## src/rtl/trie_stage_ctrl_if.sv

```systemverilog
// ============================================================================
// trie_stage_ctrl_if : lookup bundle passed between trie levels
// Rev 1.0
// ============================================================================
`default_nettype none

interface trie_stage_ctrl_if #(
  parameter int IP_WIDTH = 32,
  parameter int BLK_W    = 4
);
  logic                valid;
  logic [IP_WIDTH-1:0] ip;
  logic [7:0]          nh;
  logic                nh_valid;
  logic [BLK_W-1:0]    blk;
  logic                done;

  modport master (output valid, ip, nh, nh_valid, blk, done);
  modport slave  (input  valid, ip, nh, nh_valid, blk, done);
endinterface

`default_nettype wire

```

## src/rtl/trie_stage_ctrl.sv

```systemverilog
// ============================================================================
// trie_stage_ctrl : per-level lookup controller of the 4-bit trie pipeline
// Optional statistics counters enabled by `define STAGE_STATS_EN.  Rev 1.0
// ============================================================================
`default_nettype none

module trie_stage_ctrl #(
  parameter int IP_WIDTH   = 32,
  parameter int STAGE_IDX  = 0,
  parameter int BLK_W      = 4,
  parameter int NEXT_BLK_W = 6,
  parameter int LAST_STAGE = 0
) (
  input  logic                    clk,
  input  logic                    rst,
  trie_stage_ctrl_if.slave        lkp_in,
  output logic [BLK_W+3:0]        ram_addr,
  input  logic [NEXT_BLK_W+8:0]   ram_dout,
  trie_stage_ctrl_if.master       lkp_out
`ifdef STAGE_STATS_EN
  ,
  input  logic                    stat_clr,
  output logic [31:0]             stat_lookups,
  output logic [31:0]             stat_hits
`endif
);

  localparam int DATA_WIDTH = 9 + NEXT_BLK_W;
  localparam int NIB_MSB    = IP_WIDTH - 1 - 4 * STAGE_IDX;

  // Address is driven every cycle; the RAM read of an idle slot is harmless.
  assign ram_addr = {lkp_in.blk, lkp_in.ip[NIB_MSB -: 4]};

  logic                  ram_exist;
  logic [7:0]            ram_nh;
  logic [NEXT_BLK_W-1:0] ram_child;

  assign ram_exist = ram_dout[DATA_WIDTH-1];
  assign ram_nh    = ram_dout[DATA_WIDTH-2 -: 8];
  assign ram_child = ram_dout[NEXT_BLK_W-1:0];

  logic                  s1_valid_q, s1_valid_d;
  logic [IP_WIDTH-1:0]   s1_ip_q, s1_ip_d;
  logic [7:0]            s1_nh_q, s1_nh_d;
  logic                  s1_nh_valid_q, s1_nh_valid_d;
  logic                  s1_done_q, s1_done_d;

  logic                  out_valid_q, out_valid_d;
  logic [IP_WIDTH-1:0]   out_ip_q, out_ip_d;
  logic [7:0]            out_nh_q, out_nh_d;
  logic                  out_nh_valid_q, out_nh_valid_d;
  logic                  out_done_q, out_done_d;
  logic [NEXT_BLK_W-1:0] out_blk_q, out_blk_d;

  always_comb begin
    s1_valid_d    = lkp_in.valid;
    s1_ip_d       = lkp_in.ip;
    s1_nh_d       = lkp_in.nh;
    s1_nh_valid_d = lkp_in.nh_valid;
    s1_done_d     = lkp_in.done;
  end

  always_comb begin
    out_valid_d    = s1_valid_q;
    out_ip_d       = out_ip_q;
    out_nh_d       = out_nh_q;
    out_nh_valid_d = out_nh_valid_q;
    out_done_d     = out_done_q;
    out_blk_d      = out_blk_q;
    if (s1_valid_q) begin
      out_ip_d       = s1_ip_q;
      out_nh_d       = s1_nh_q;
      out_nh_valid_d = s1_nh_valid_q;
      out_done_d     = 1'b1;
      out_blk_d      = '0;
      if (!s1_done_q) begin
        if (ram_exist) begin
          out_nh_d       = ram_nh;
          out_nh_valid_d = 1'b1;
        end
        // Child 0 is the null block; a leaf level never descends further.
        if ((ram_child != '0) && (LAST_STAGE == 0)) begin
          out_done_d = 1'b0;
          out_blk_d  = ram_child;
        end
      end
    end
  end

  always_ff @(posedge clk or posedge rst) begin
    if (rst) begin
      s1_valid_q     <= 1'b0;
      s1_ip_q        <= '0;
      s1_nh_q        <= '0;
      s1_nh_valid_q  <= 1'b0;
      s1_done_q      <= 1'b0;
      out_valid_q    <= 1'b0;
      out_ip_q       <= '0;
      out_nh_q       <= '0;
      out_nh_valid_q <= 1'b0;
      out_done_q     <= 1'b0;
      out_blk_q      <= '0;
    end else begin
      s1_valid_q     <= s1_valid_d;
      s1_ip_q        <= s1_ip_d;
      s1_nh_q        <= s1_nh_d;
      s1_nh_valid_q  <= s1_nh_valid_d;
      s1_done_q      <= s1_done_d;
      out_valid_q    <= out_valid_d;
      out_ip_q       <= out_ip_d;
      out_nh_q       <= out_nh_d;
      out_nh_valid_q <= out_nh_valid_d;
      out_done_q     <= out_done_d;
      out_blk_q      <= out_blk_d;
    end
  end

  assign lkp_out.valid    = out_valid_q;
  assign lkp_out.ip       = out_ip_q;
  assign lkp_out.nh       = out_nh_q;
  assign lkp_out.nh_valid = out_nh_valid_q;
  assign lkp_out.done     = out_done_q;
  assign lkp_out.blk      = out_blk_q;

`ifdef STAGE_STATS_EN
  logic [31:0] stat_lookups_q, stat_lookups_d;
  logic [31:0] stat_hits_q, stat_hits_d;
  logic        stat_count;

  assign stat_count = s1_valid_q && !s1_done_q;

  // Clear takes priority; both counters stick at all-ones.
  always_comb begin
    stat_lookups_d = stat_lookups_q;
    stat_hits_d    = stat_hits_q;
    if (stat_clr) begin
      stat_lookups_d = '0;
      stat_hits_d    = '0;
    end else if (stat_count) begin
      if (stat_lookups_q != 32'hFFFF_FFFF) stat_lookups_d = stat_lookups_q + 32'd1;
      if (ram_exist && (stat_hits_q != 32'hFFFF_FFFF)) stat_hits_d = stat_hits_q + 32'd1;
    end
  end

  always_ff @(posedge clk or posedge rst) begin
    if (rst) begin
      stat_lookups_q <= '0;
      stat_hits_q    <= '0;
    end else begin
      stat_lookups_q <= stat_lookups_d;
      stat_hits_q    <= stat_hits_d;
    end
  end

  assign stat_lookups = stat_lookups_q;
  assign stat_hits    = stat_hits_q;
`else
`endif

endmodule

`default_nettype wire

```

## src/flat_wrapper.sv

```systemverilog
// flat-port wrapper written by rule: the top's interface ports become plain ports
module trie_stage_ctrl_flat 
#(
  parameter int IP_WIDTH   = 32,
  parameter int STAGE_IDX  = 0,
  parameter int BLK_W      = 4,
  parameter int NEXT_BLK_W = 6,
  parameter int LAST_STAGE = 0
)
  (clk, rst, ram_addr, ram_dout, lkp_in_valid, lkp_in_ip, lkp_in_nh, lkp_in_nh_valid, lkp_in_blk, lkp_in_done, lkp_out_valid, lkp_out_ip, lkp_out_nh, lkp_out_nh_valid, lkp_out_blk, lkp_out_done);
  trie_stage_ctrl_if #(.IP_WIDTH(IP_WIDTH), .BLK_W(BLK_W)) lkp_in_i ();
  trie_stage_ctrl_if #(.IP_WIDTH(IP_WIDTH), .BLK_W(BLK_W)) lkp_out_i ();
  input  logic clk;
  input  logic rst;
  output logic [BLK_W+3:0] ram_addr;
  input  logic [NEXT_BLK_W+8:0] ram_dout;
  input wire logic [$bits(lkp_in_i.valid)-1:0] lkp_in_valid;
  input wire logic [$bits(lkp_in_i.ip)-1:0] lkp_in_ip;
  input wire logic [$bits(lkp_in_i.nh)-1:0] lkp_in_nh;
  input wire logic [$bits(lkp_in_i.nh_valid)-1:0] lkp_in_nh_valid;
  input wire logic [$bits(lkp_in_i.blk)-1:0] lkp_in_blk;
  input wire logic [$bits(lkp_in_i.done)-1:0] lkp_in_done;
  output wire logic [$bits(lkp_out_i.valid)-1:0] lkp_out_valid;
  output wire logic [$bits(lkp_out_i.ip)-1:0] lkp_out_ip;
  output wire logic [$bits(lkp_out_i.nh)-1:0] lkp_out_nh;
  output wire logic [$bits(lkp_out_i.nh_valid)-1:0] lkp_out_nh_valid;
  output wire logic [$bits(lkp_out_i.blk)-1:0] lkp_out_blk;
  output wire logic [$bits(lkp_out_i.done)-1:0] lkp_out_done;
  assign lkp_in_i.valid = lkp_in_valid;
  assign lkp_in_i.ip = lkp_in_ip;
  assign lkp_in_i.nh = lkp_in_nh;
  assign lkp_in_i.nh_valid = lkp_in_nh_valid;
  assign lkp_in_i.blk = lkp_in_blk;
  assign lkp_in_i.done = lkp_in_done;
  assign lkp_out_valid = lkp_out_i.valid;
  assign lkp_out_ip = lkp_out_i.ip;
  assign lkp_out_nh = lkp_out_i.nh;
  assign lkp_out_nh_valid = lkp_out_i.nh_valid;
  assign lkp_out_blk = lkp_out_i.blk;
  assign lkp_out_done = lkp_out_i.done;
  trie_stage_ctrl #(.IP_WIDTH(IP_WIDTH), .STAGE_IDX(STAGE_IDX), .BLK_W(BLK_W), .NEXT_BLK_W(NEXT_BLK_W), .LAST_STAGE(LAST_STAGE)) u_core (.clk(clk), .rst(rst), .lkp_in(lkp_in_i), .ram_addr(ram_addr), .ram_dout(ram_dout), .lkp_out(lkp_out_i));
endmodule
```

## config.mk

```make
export PLATFORM = ihp-sg13g2
export DESIGN_NAME = trie_stage_ctrl_flat
export DESIGN_NICKNAME = d
export VERILOG_FILES = /design/src/rtl/trie_stage_ctrl_if.sv /design/src/rtl/trie_stage_ctrl.sv /design/src/flat_wrapper.sv
export SDC_FILE = /design/constraint.sdc
export NUM_CORES = 1
export LEC_CHECK = 0
export ABC_AREA = 1
export BUFFER_PORTS_ARGS = -buffer_cell sg13g2_buf_1
export CORE_AREA = 25 25 178 105
export CTS_BUF_LIST = sg13g2_buf_8
export DETAILED_ROUTE_END_ITERATION = 10
export DIE_AREA = 0 0 203 130
export PLACE_DENSITY = 0.88
export SYNTH_ARGS = -nofsm -noshare
export SYNTH_HDL_FRONTEND = slang
export SYNTH_SLANG_ARGS = --single-unit
```

## constraint.sdc

```tcl
create_clock -name clk -period 2.2 [get_ports clk]
set_input_delay 0.11 -clock clk [delete_from_list [all_inputs] [get_ports clk]]
set_output_delay 0.11 -clock clk [all_outputs]
set_load 0.005 [all_outputs]
```

# Word level (Yosys, flattened, before mapping)
# Cells that the tools add are included.
# W data, S select, Z words.
# totals
regBits	90
in_bits	64
output_inout_bits	55
# classes
reduce_logical	1
mux	8
# ops
operator	n
$mux W8	2
$mux W4	2
$reduce_bool A6 Y1	1
$mux W1	4

# Depth between registers and ports, before layout
# Gate-level depths: netlist of run 1.
# logic_depth
word_depth	3
depth_mapped	6
ltp_nobuf	6

# Worst setup path before layout of run 1
# Ideal clock, no wire load.
# synth_path
kind	register to register
startpoint	register u_core.s1_done_q
endpoint	register u_core.out_nh_q[0], in the netlist u_core.lkp_out.nh[0]
arrival_time_ns	0.563
setup_slack_ns	1.520
setup_time_ns	0.116
required_time_ns	2.084
n_path_buf	0
path_stages_with_launch	7
path_cell_list	dfrbpq_1 > inv_16 > nand2_2 > nand2_1 > nand2_1 > nand2_1 > nand2_1
# synth_between
elab_chain_len	1
# synth_rtl
element	line	text
start: declaration	trie_stage_ctrl.sv:46	logic s1_done_q, s1_done_d;
start signal: assignment	trie_stage_ctrl.sv:108	s1_done_q <= s1_done_d;
$mux W8	trie_stage_ctrl.sv:76	if (!s1_done_q) begin
end signal: assignment	trie_stage_ctrl.sv:111	out_nh_q <= out_nh_d;
end: declaration	trie_stage_ctrl.sv:50	logic [7:0] out_nh_q, out_nh_d;
# No other way between the ends.
# A chain may end at the register's enable or synchronous reset.

# Worst setup path in the final report of run 1
# layout_path
startpoint	register u_core.s1_valid_q, in the netlist u_core.out_valid_d
endpoint	register u_core.out_ip_q[1], in the netlist u_core.lkp_out.ip[1]
# layout_lines
element	line	text
start: declaration	trie_stage_ctrl.sv:42	logic s1_valid_q, s1_valid_d;
start signal: assignment	trie_stage_ctrl.sv:104	s1_valid_q <= s1_valid_d;
end signal: assignment	trie_stage_ctrl.sv:110	out_ip_q <= out_ip_d;
end: declaration	trie_stage_ctrl.sv:49	logic [IP_WIDTH-1:0] out_ip_q, out_ip_d;
# No word-level cell between the ends.

==> results of run 1 <==
cell usage in the layout (no fill, tap or decap):
cell type	netlist	final
o21ai_1	4	4
dlygate4sd3_1	0	43
dfrbpq_1	90	90
buf_1	8	135
inv_2	1	1
a22oi_1	1	1
inv_1	6	12
a21oi_1	1	1
nand3_1	9	9
mux2_1	32	32
inv_16	1	1
nor2_2	1	1
buf_8	5	17
nand2_1	44	44
nand2_2	1	1
nor2_1	5	5
worst register-to-register path, stage by stage (launching register included):
cell and delay, ns:
dfrbpq_1 0.26, buf_1 0.20, buf_1 0.21, buf_1 0.18, mux2_1 0.18
through the flow:
stage	cells	util (%)	worst slack [ns]	area, µm²
2_1_floorplan	211	-	0.327	5820
3_3_place_gp	331	57.0	1.15	6560
3_5_place_dp	331	57.0	1.08	6560
4_1_cts	397	66.9	1.12	7690
5_1_grt	397	66.9	0.974	7690
6_report	397	66.9	1.05	7690
worst paths after layout:
path,slack (ns),from,endpoint,depth (start not counted)
worst max-delay path,1.05,u_core.out_valid_d,u_core.lkp_out.ip[1],4
worst min-delay path,0.09,ram_dout[2],u_core.out_blk_q[2],3
worst max register to register,1.05,u_core.out_valid_d,u_core.lkp_out.ip[1],4
worst min register to register,0.30,u_core.lkp_out.nh[0],u_core.lkp_out.nh[0],2
max in group asynchronous,1.31,rst,u_core.lkp_out.valid,5
min in group asynchronous,0.22,rst,u_core.lkp_out.ip[24],2
power breakdown:
group / switching [mW] / total, mW / internal, mW
logic: 0.109 / 0.244 / 0.134
clock network: 0.405 / 0.976 / 0.570
registers: 0.0412 / 2.34 / 2.30
total: 0.555 / 3.56 / 3.00
cell type report:
type	count	area share, %
repair buffers	178	21.9
inverters	8	0.967
flip-flops and latches	90	57.3
multi-input cells	98	14.2
clock buffers	17	5.21
clock inverters	6	0.424
sequential cells by signal, indices dropped and copies added, names as in the netlist:
signal and count:
u_core.lkp_out.done 1, u_core.lkp_out.ip 32, u_core.lkp_out.nh 8, u_core.lkp_out.nh_valid 1, u_core.lkp_out.valid 1, u_core.out_blk_q 4
u_core.out_valid_d 1, u_core.s1_done_q 1, u_core.s1_ip_q 32, u_core.s1_nh_q 8, u_core.s1_nh_valid_q 1
routing by layer:
metal / wire, µm / GRT usage (%) / part of all wire [%] / vias to the layer above
Metal1: - / - / - / 1130
Metal2: 8310 / 19.7 / 64 / 997
Metal3: 4180 / 7.94 / 32 / 54
Metal4: 464 / 0.459 / 3.6 / 0
Metal5: 0 / 0 / 0 / -
synth_stat cells:
cell	instances	area, µm²
a21oi_1	1	9.07
a22oi_1	1	10.8
buf_1	8	58.1
buf_16	1	45.4
buf_4	1	14.5
buf_8	5	118
dfrbpq_1	90	4410
inv_1	6	32.7
inv_16	1	34.5
inv_2	1	7.26
mux2_1	32	581
nand2_1	44	319
nand2_2	1	10.9
nand3_1	9	81.6
nor2_1	5	36.3
nor2_2	1	10.9
o21ai_1	4	36.3
logic make-up (layout without fill, tap and decap cells):
group | Yosys count | in the layout | share of synthesized area (%)
AOI/OAI and AO/OA | 6 | 6 | 0.967
buffers and inverters | 23 | 209 | 5.34
DFF | 90 | 90 | 75.8
muxes | 32 | 32 | 9.98
and+or+nand+nor | 60 | 60 | 7.89
what timing repair did:
item / in CTS / in global routing
hold buffers: 43 / 0
setup buffers: 0 / 0
hold endpoints to repair: 43 / 0
resized for setup: 0 / 0
==> summary.txt, run 1 <==
DP HPWL: 8940 µm
RePlAce Congestion: 0.485
First-pass GRT wire length: 19300 µm
Aggregate negative setup slack: 0 ns
Seq/Total Area, Yosys: 75.8%
I/O Pins: 119
Yosys cell types: 17
Crit. End Element: register
Register Area: 0.00441 mm²
Final Total Pwr: 3.56 mW
Failing checks: fanout limit
Max-fanout violation count: 1
Share of post-route cells with drive strength above 1: 5.29%
Vias in the first global route: 2402
Worst path most repeated cell: buf_1
Tap cells: 0
Final hold violations: 0
Clock Sinks: 90
Clock Tree Buf Depth: 2
Setup-failing EPs final: 0
Max-cap violations: 0
Pre-Repair DR Iteration Count: 4
Cell area after synthesis: 0.00582 mm²
DRC Markers: 0
FP Rows: 20
Footprint of the multi-input gates: 0.00110 mm²
Vias per inst: 5.49
Largest net degree at the start of global routing: 17
Clk_skew: 0.00262 ns
Buf+Inv Stages, Crit Path: 3
Least-Margin Pin Slew: 0.247 ns
Crit path largest cell delay: 0.26 ns
Post-Route WL: 13000 µm
Lkg Pwr: 307 nW
Startpoint Class: register
Core area: 0.0115 mm²
Die footprint: 0.0264 mm²
CTS root buf: buf_8
Average cell area after synthesis: 27.6 µm²
Cells along the critical path: buf_1 > buf_1 > buf_1 > mux2_1
Syn. warnings: 1
H-tree depth: 4
Final worst-path cycle share: 52.3%
Maximum vdd drop: 3.23 mV
IO Port Bufs: 110
Post-synthesis cell count: 211
Hold Path Class: input pin to register
RSZ-0062 raised after global routing: no
Clock Pin Slew Worst Setup and Hold Paths: 0.03 ns
Syn nets: 275
Critical Path RT: 2.31 ns
Final min period: 1.15 ns
Effective utilization at floorplan: 50.6%
Die X: 203 µm
Layout fillers: 479
Slowest CP cell: dfrbpq_1
Slew headroom: 90.2%
Crit path DAT: 1.26 ns
Nets@finish: 457
Total CTS buffers: 17
Antenna Cells: 0
CP max FO: 8
CTS tree: done
Vert. Die Dim: 130 µm
Remaining antenna violation count: 0
Max-slew violations: 0
Crit-path leading delay family: buffers and inverters
Total gr overflow: 0
Vias: 2181
Area Overhead vs Synth: 32.3%
Worst-Skew Late Latency: 0.22 ns
WHS: 0.0890 ns
Max Freq: 869 MHz
Pwr dens: 463 mW/mm²
FF+latch count, synth: 90
Initial antenna violation count: 0
Kind of critical path: register to register
Status: complete, but fails checks
Drt wl/cell: 32.6 µm
1st-iter DRT viols: 146
Gr usage total: 6.67%
Note: power is estimated with default switching activity, not from simulation.
==> run 2, diff against run 1 <==
--- a/config.mk
+++ b/config.mk
@@ -7,11 +7,11 @@
 export LEC_CHECK = 0
 export ABC_AREA = 1
 export BUFFER_PORTS_ARGS = -buffer_cell sg13g2_buf_1
-export CORE_AREA = 25 25 178 105
+export CORE_AREA = 25 25 186 109
 export CTS_BUF_LIST = sg13g2_buf_8
 export DETAILED_ROUTE_END_ITERATION = 10
-export DIE_AREA = 0 0 203 130
-export PLACE_DENSITY = 0.88
+export DIE_AREA = 0 0 211 134
+export PLACE_DENSITY = 0.84
 export SYNTH_ARGS = -nofsm -noshare
 export SYNTH_HDL_FRONTEND = slang
 export SYNTH_SLANG_ARGS = --single-unit
==> constraint.sdc (replaced) <==
create_clock -name clk -period 0.99 [get_ports clk]
set_input_delay 0.0495 -clock clk [delete_from_list [all_inputs] [get_ports clk]]
set_output_delay 0.0495 -clock clk [all_outputs]
set_load 0.005 [all_outputs]
==> run 2 against run 1 <==
  * The flow still finishes with violations (fanout limit)
  * Sequential power rose by 120%
  * Design area is 0.80% higher
  * Routed wire length down 3.4%
  * Combinational power rose by 130%
  * Largest power group unchanged
  * Final cell count rose by 0.76%
==> summary.txt, run 2 (synthesized netlist as in run 1, its figures left out) <==
Status: complete, but fails checks
Failing checks: fanout limit
Effective utilization at floorplan: 45.7% (-4.9 points)
First-pass GRT wire length: 18500 µm (-4.4%)
Commonest non-fill, non-tap cell in the layout: buf_1
Area Overhead vs Synth: 33.4%
GR Util Metal3: 6.45% (-1.5 points)
Gr usage total: 5.99% (-0.69 points)
Clock Tree Buf Depth: 2 (unchanged)
Hold_buf cts: 43 (unchanged)
Pre-Repair DR Iteration Count: 4 (unchanged)
IO Port Bufs: 110 (unchanged)
Maximum vdd drop: 7.37 mV (+130%)
Clock Sinks: 90 (unchanged)
Die X: 211 µm (+3.9%)
Startpoint Class: register
Core area: 0.0127 mm² (+11%)
Share of post-route cells with drive strength above 1: 7.50% (+2.2 points)
DRC Markers: 0 (unchanged)
GR Layer Usage Metal2: 18.7% (-0.96 points)
Final min period: 0.921 ns (-0.229 ns)
RSZ-0062 raised after global routing: no
Max-slew violations: 0 (unchanged)
Antenna Cells: 0 (unchanged)
Max-cap violations: 0 (unchanged)
Hold Path Class: input pin to register
Post-Route WL: 12500 µm (-3.4%)
I/O Pins: 119 (unchanged)
Slew headroom: 90.8% (+0.61 points)
Remaining antenna violation count: 0 (unchanged)
Vias: 2212 (+1.4%)
Setup-failing EPs final: 0 (unchanged)
Kind of critical path: register to register
Lkg Pwr: 375 nW (+22%)
Tap cells: 0 (unchanged)
Max-fanout violation count: 1 (unchanged)
DP HPWL: 9410 µm (+5.2%)
H-tree depth: 4 (unchanged)
Nets@finish: 460 (+0.66%)
Initial antenna violation count: 0 (unchanged)
Clock Pin Slew Worst Setup and Hold Paths: 0.03 ns (about the same)
Clk_skew: 0.00343 ns (+0.000803 ns)
CTS resizes: 0 (unchanged)
RePlAce Congestion: 0.485 (about the same)
Dpl ws: 0.0792 ns (-1.00 ns)
Drt wl/cell: 31.3 µm (-4.1%)
Critical Path RT: 1.10 ns (-1.21 ns)
Most used routing layer: Metal2
Metal4 usage: 0.396% (-0.064 points)
Total gr overflow: 0 (unchanged)
Reg-to-reg startpoint: u_core.s1_done_q
Hold_sp: ram_dout[2]
1st-iter DRT viols: 141 (-3.4%)
Max Freq: 1090 MHz (+25%)
Crit path launch: u_core.s1_done_q
Vias in the first global route: 2356 (-1.9%)
Crit path DAT: 1.03 ns (-0.23 ns)
Commonest cells after routing, fill and taps aside: 130 x buf_1, 90 x dfrbpq_1, 44 x nand2_1
Total CTS buffers: 17 (unchanged)
CTS root buf: buf_8
Vias per inst: 5.53 (+0.66%)
Pwr dens: 1020 mW/mm² (+120%)
CTS tree: done
Vert. Die Dim: 134 µm (+3.1%)
Largest net degree at the start of global routing: 17 (unchanged)
Final worst-path cycle share: 93.1% (+41 points)
Post-CTS Setup Bufs: 0 (unchanged)
Setup ws final: 0.0686 ns (-0.981 ns)
Crit. End Element: register
Die footprint: 0.0283 mm² (+7.1%)
Hold Path Depth: 3 (unchanged)
FP Rows: 21 (+5.0%)
Aggregate negative setup slack: 0 ns (unchanged)
Least-Margin Pin Slew: 0.231 ns (-0.0153 ns)
CP max FO: 8 (unchanged)
Final hold violations: 0 (unchanged)
Worst-Skew Late Latency: 0.22 ns (about the same)
Worst reg2reg path depth: 7 (+3)
==> run 2: worst max-delay path: stages, from the launching register on <==
cell and delay, ns:
dfrbpq_1 0.32, inv_16 0.05, nand2_2 0.04, buf_1 0.16, nand2_1 0.10, nand2_1 0.05
nand2_1 0.05, nand2_1 0.04
==> run 2: worst paths after layout <==
path,endpoint,slack (ns)
worst max-delay path,u_core.lkp_out.nh[5],0.07
worst min-delay path,u_core.out_blk_q[2],0.02
worst max register to register,u_core.lkp_out.nh[5],0.07
worst min register to register,u_core.lkp_out.nh[1],0.29
max in group asynchronous,u_core.s1_nh_q[5],0.49
min in group asynchronous,u_core.s1_ip_q[30],0.19
==> run 2: power by group <==
group / switching, mW / internal (mW)
logic: 0.242 / 0.308
registers: 0.0835 / 5.11
clock network: 0.879 / 1.27
==> run 2: final cells by class <==
type | instances | area, µm²
Clock buffer | 17 | 401
Sequential cell | 90 | 4410
Inverter | 8 | 79.8
Clock inverter | 6 | 32.7
Timing Repair Buffer | 181 | 1740
Fill cell | 605 | 4970
Multi-Input combinational cell | 98 | 1100
==> run 2: metrics by stage <==
| stage | std cells | utilization, % | total power [mW] | instance area [µm²] | hold slack [ns] |
|---|---|---|---|---|---|
| 6_report | 400 | 60.9 | 7.89 | 7760 | 0.0175 |
| 3_3_place_gp | 334 | 52.0 | 5.65 | 6620 | 0.0990 |
| 4_1_cts | 400 | 60.9 | 7.92 | 7760 | 0.00222 |
| 2_1_floorplan | 211 | - | 5.44 | 5820 | 0.0817 |
| 5_1_grt | 400 | 60.9 | 8.14 | 7760 | 0.00983 |
| 3_5_place_dp | 334 | 52.0 | 5.68 | 6620 | 0.0990 |
==> run 2: routing by layer <==
metal	wire length, µm	up-vias	part of all wire, %
Metal2	8530	1026	68
Metal5	0	-	0
Metal4	393	0	3.1
Metal1	-	1135	-
Metal3	3590	51	29
==> run 3, diff against run 2 <==
--- a/config.mk
+++ b/config.mk
@@ -7,11 +7,13 @@
 export LEC_CHECK = 0
 export ABC_AREA = 1
 export BUFFER_PORTS_ARGS = -buffer_cell sg13g2_buf_1
-export CORE_AREA = 25 25 186 109
+export CELL_PAD_IN_SITES_DETAIL_PLACEMENT = 1
+export CELL_PAD_IN_SITES_GLOBAL_PLACEMENT = 2
+export CORE_AREA = 25 25 217 125
 export CTS_BUF_LIST = sg13g2_buf_8
 export DETAILED_ROUTE_END_ITERATION = 10
-export DIE_AREA = 0 0 211 134
-export PLACE_DENSITY = 0.84
+export DIE_AREA = 0 0 242 150
+export PLACE_DENSITY = 0.83
 export SYNTH_ARGS = -nofsm -noshare
 export SYNTH_HDL_FRONTEND = slang
 export SYNTH_SLANG_ARGS = --single-unit
==> run 3 against run 2 <==
  * The flow still finishes with violations (fanout limit)
  * Setup slack gained 0.051 ns
  * Routed wire length grew 3.1%
  * Flip-flop and latch count is the same
  * Fmax grew 5.9%
  * Register-to-register slack gained 0.05 ns
  * Clock-buffer cell count is the same
  * Core utilization shrank 19 points
  * Combinational power grew 2%
  * Critical path depth shrank 1
  * Non-clock buffer count grew 3
  * Via count shrank 4.9%
  * Global-route usage shrank 1.0 points
==> summary.txt, run 3 (synthesized netlist as in run 1, its figures left out) <==
Area Overhead vs Synth: 34.9%
H-tree depth: 4 (unchanged)
Vias per inst: 5.22 (-5.6%)
Cell Count, Final, Fillers Out: 403 (+0.75%)
Commonest cells after routing, fill and taps aside: 127 x buf_1, 90 x dfrbpq_1, 47 x dlygate4sd3_1
DRC Markers: 0 (unchanged)
Pre-Repair DR Iteration Count: 4 (unchanged)
Setup-failing EPs final: 0 (unchanged)
CTS root buf: buf_8
Total CTS buffers: 17 (unchanged)
Final hold violations: 0 (unchanged)
CTS resizes: 0 (unchanged)
Clock Tree Buf Depth: 2 (unchanged)
Max-fanout violation count: 1 (unchanged)
Max-slew violations: 0 (unchanged)
Clock Sinks: 90 (unchanged)
Finished Cell Area: 0.00784 mm² (+1.1%)
Slowest CP cell: dfrbpq_1
Kind of critical path: register to register
First-pass GRT wire length: 19200 µm (+3.9%)
Maximum vdd drop: 10.3 mV (+40%)
Die X: 242 µm (+15%)
Status: complete, but fails checks
Flop2flop setup slack: 0.12 ns (+0.05 ns)
IO Port Bufs: 110 (unchanged)
Layout fillers: 1196 (+98%)
Vias in the first global route: 2509 (+6.5%)
RSZ-0062 raised after global routing: no
Cells along the critical path: inv_16 > buf_1 > nand3_1 > nand2_1 > nand2_1 > nand2_1
Crit. End Element: register
CP max FO: 8 (unchanged)
Crit path largest cell delay: 0.28 ns (-0.04 ns)
Lkg Pwr: 716 nW (+91%)
Startpoint Class: register
Effective utilization at floorplan: 30.9% (-15 points)
Core area: 0.0188 mm² (+48%)
Max Freq: 1150 MHz (+5.9%)
Initial antenna violation count: 0 (unchanged)
Gr usage total: 4.94% (-1.0 points)
Antenna Cells: 0 (unchanged)
Setup ws final: 0.120 ns (+0.0513 ns)
Nets@finish: 463 (+0.65%)
Slew headroom: 91.4% (+0.57 points)
I/O Pins: 119 (unchanged)
FP Rows: 26 (+24%)
Aggregate negative setup slack: 0 ns (unchanged)
Clk_skew: 0.00371 ns (+0.000281 ns)
Vias: 2104 (-4.9%)
Post-Route WL: 12900 µm (+3.1%)
Remaining antenna violation count: 0 (unchanged)
Share of post-route cells with drive strength above 1: 7.94% (+0.44 points)
Final worst-path cycle share: 87.9% (-5.2 points)
Least-Margin Pin Slew: 0.217 ns (-0.0144 ns)
Worst-Skew Late Latency: 0.23 ns (about the same)
Final min period: 0.870 ns (-0.0513 ns)
Die footprint: 0.0363 mm² (+28%)
Final Total Pwr: 7.93 mW (+0.49%)
Hold Path Class: input pin to register
DP HPWL: 9810 µm (+4.2%)
Commonest non-fill, non-tap cell in the layout: buf_1
CTS tree: done
Critical Path RT: 1.10 ns (about the same)
Largest net degree at the start of global routing: 17 (unchanged)
Failing checks: fanout limit
Placed cells: 333 (-0.30%)
1st-iter DRT viols: 98 (-30%)
Crit path DAT: 0.98 ns (-0.05 ns)
Vert. Die Dim: 150 µm (+12%)
Drt wl/cell: 32.0 µm (+2.3%)
Max-cap violations: 0 (unchanged)
Worst path most repeated cell: nand2_1
RePlAce Congestion: 0.542 (+12%)
Dpl ws: 0.129 ns (+0.0503 ns)
Total gr overflow: 0 (unchanged)
Pwr dens: 1010 mW/mm² (-0.60%)
Clock Pin Slew Worst Setup and Hold Paths: 0.03 ns (about the same)
Tap cells: 0 (unchanged)
DP Area: 0.00664 mm² (+0.30%)
## run 3: cell types whose count changed in the layout (fill, tap and decap cells not counted)
| cell | change |
|---|---|
| buf_8 | +2 |
| buf_1 | -3 |
| dlygate4sd3_1 | +4 |
| buf_4 | -1 |
| buf_2 | +1 |
## run 3: per-layer routing
layer | vias up | routed length, µm | GRT usage, %
Metal1 | 1138 | - | -
Metal2 | 954 | 6660 | 11.5
Metal3 | 12 | 6120 | 8.54
Metal4 | 0 | 123 | 0.0867
Metal5 | - | 0 | 0
## run 3: metrics by stage
| stage | utilization [%] | hold slack (ns) |
|---|---|---|
| 2_1_floorplan | - | 0.0817 |
| 3_3_place_gp | 35.3 | 0.0990 |
| 3_5_place_dp | 35.3 | 0.0990 |
| 4_1_cts | 41.7 | 0.0298 |
| 5_1_grt | 41.7 | 0.0163 |
| 6_report | 41.7 | 0.0354 |
## run 3: final timing paths
| kind | startpoint | end | cells after the start |
|---|---|---|---|
| hold reg to reg | u_core.lkp_out.nh[0] | u_core.lkp_out.nh[0] | 2 |
| setup reg to reg | u_core.s1_done_q | u_core.lkp_out.nh[2] | 6 |
| min in group asynchronous | rst | u_core.s1_ip_q[30] | 2 |
| hold / removal | ram_dout[5] | u_core.lkp_out.done | 4 |
| setup / recovery | u_core.s1_done_q | u_core.lkp_out.nh[2] | 6 |
| max in group asynchronous | rst | u_core.s1_ip_q[14] | 4 |
## run 3: timing repair
action                                  4_1_cts  5_1_grt
setup buffers                                 0        0
hold buffers                                 47        0
endpoints found under the setup margin        0        0
hold endpoints to repair                     47        0
## run 3: power breakdown
part	switching, mW	internal [mW]
combinational	0.239	0.321
clock	0.912	1.27
sequential	0.0799	5.11
total	1.23	6.70
## run 3: area by class of cell
| cell class | instances | area [µm²] | area share [%] |
|---|---|---|---|
| flip-flops and latches | 90 | 4410 | 56.2 |
| clock inverters | 6 | 32.7 | 0.416 |
| clock buffers | 17 | 401 | 5.11 |
| repair buffers | 184 | 1820 | 23.3 |
| multi-input cells | 98 | 1100 | 14.0 |
| inverters | 8 | 79.8 | 1.02 |
## run 3: worst max-delay path, delay by kind of cell (launching register included)
kind	cells	cell delay, ns
flops	1	0.28
simple gates	4	0.26
buf+inv	2	0.22
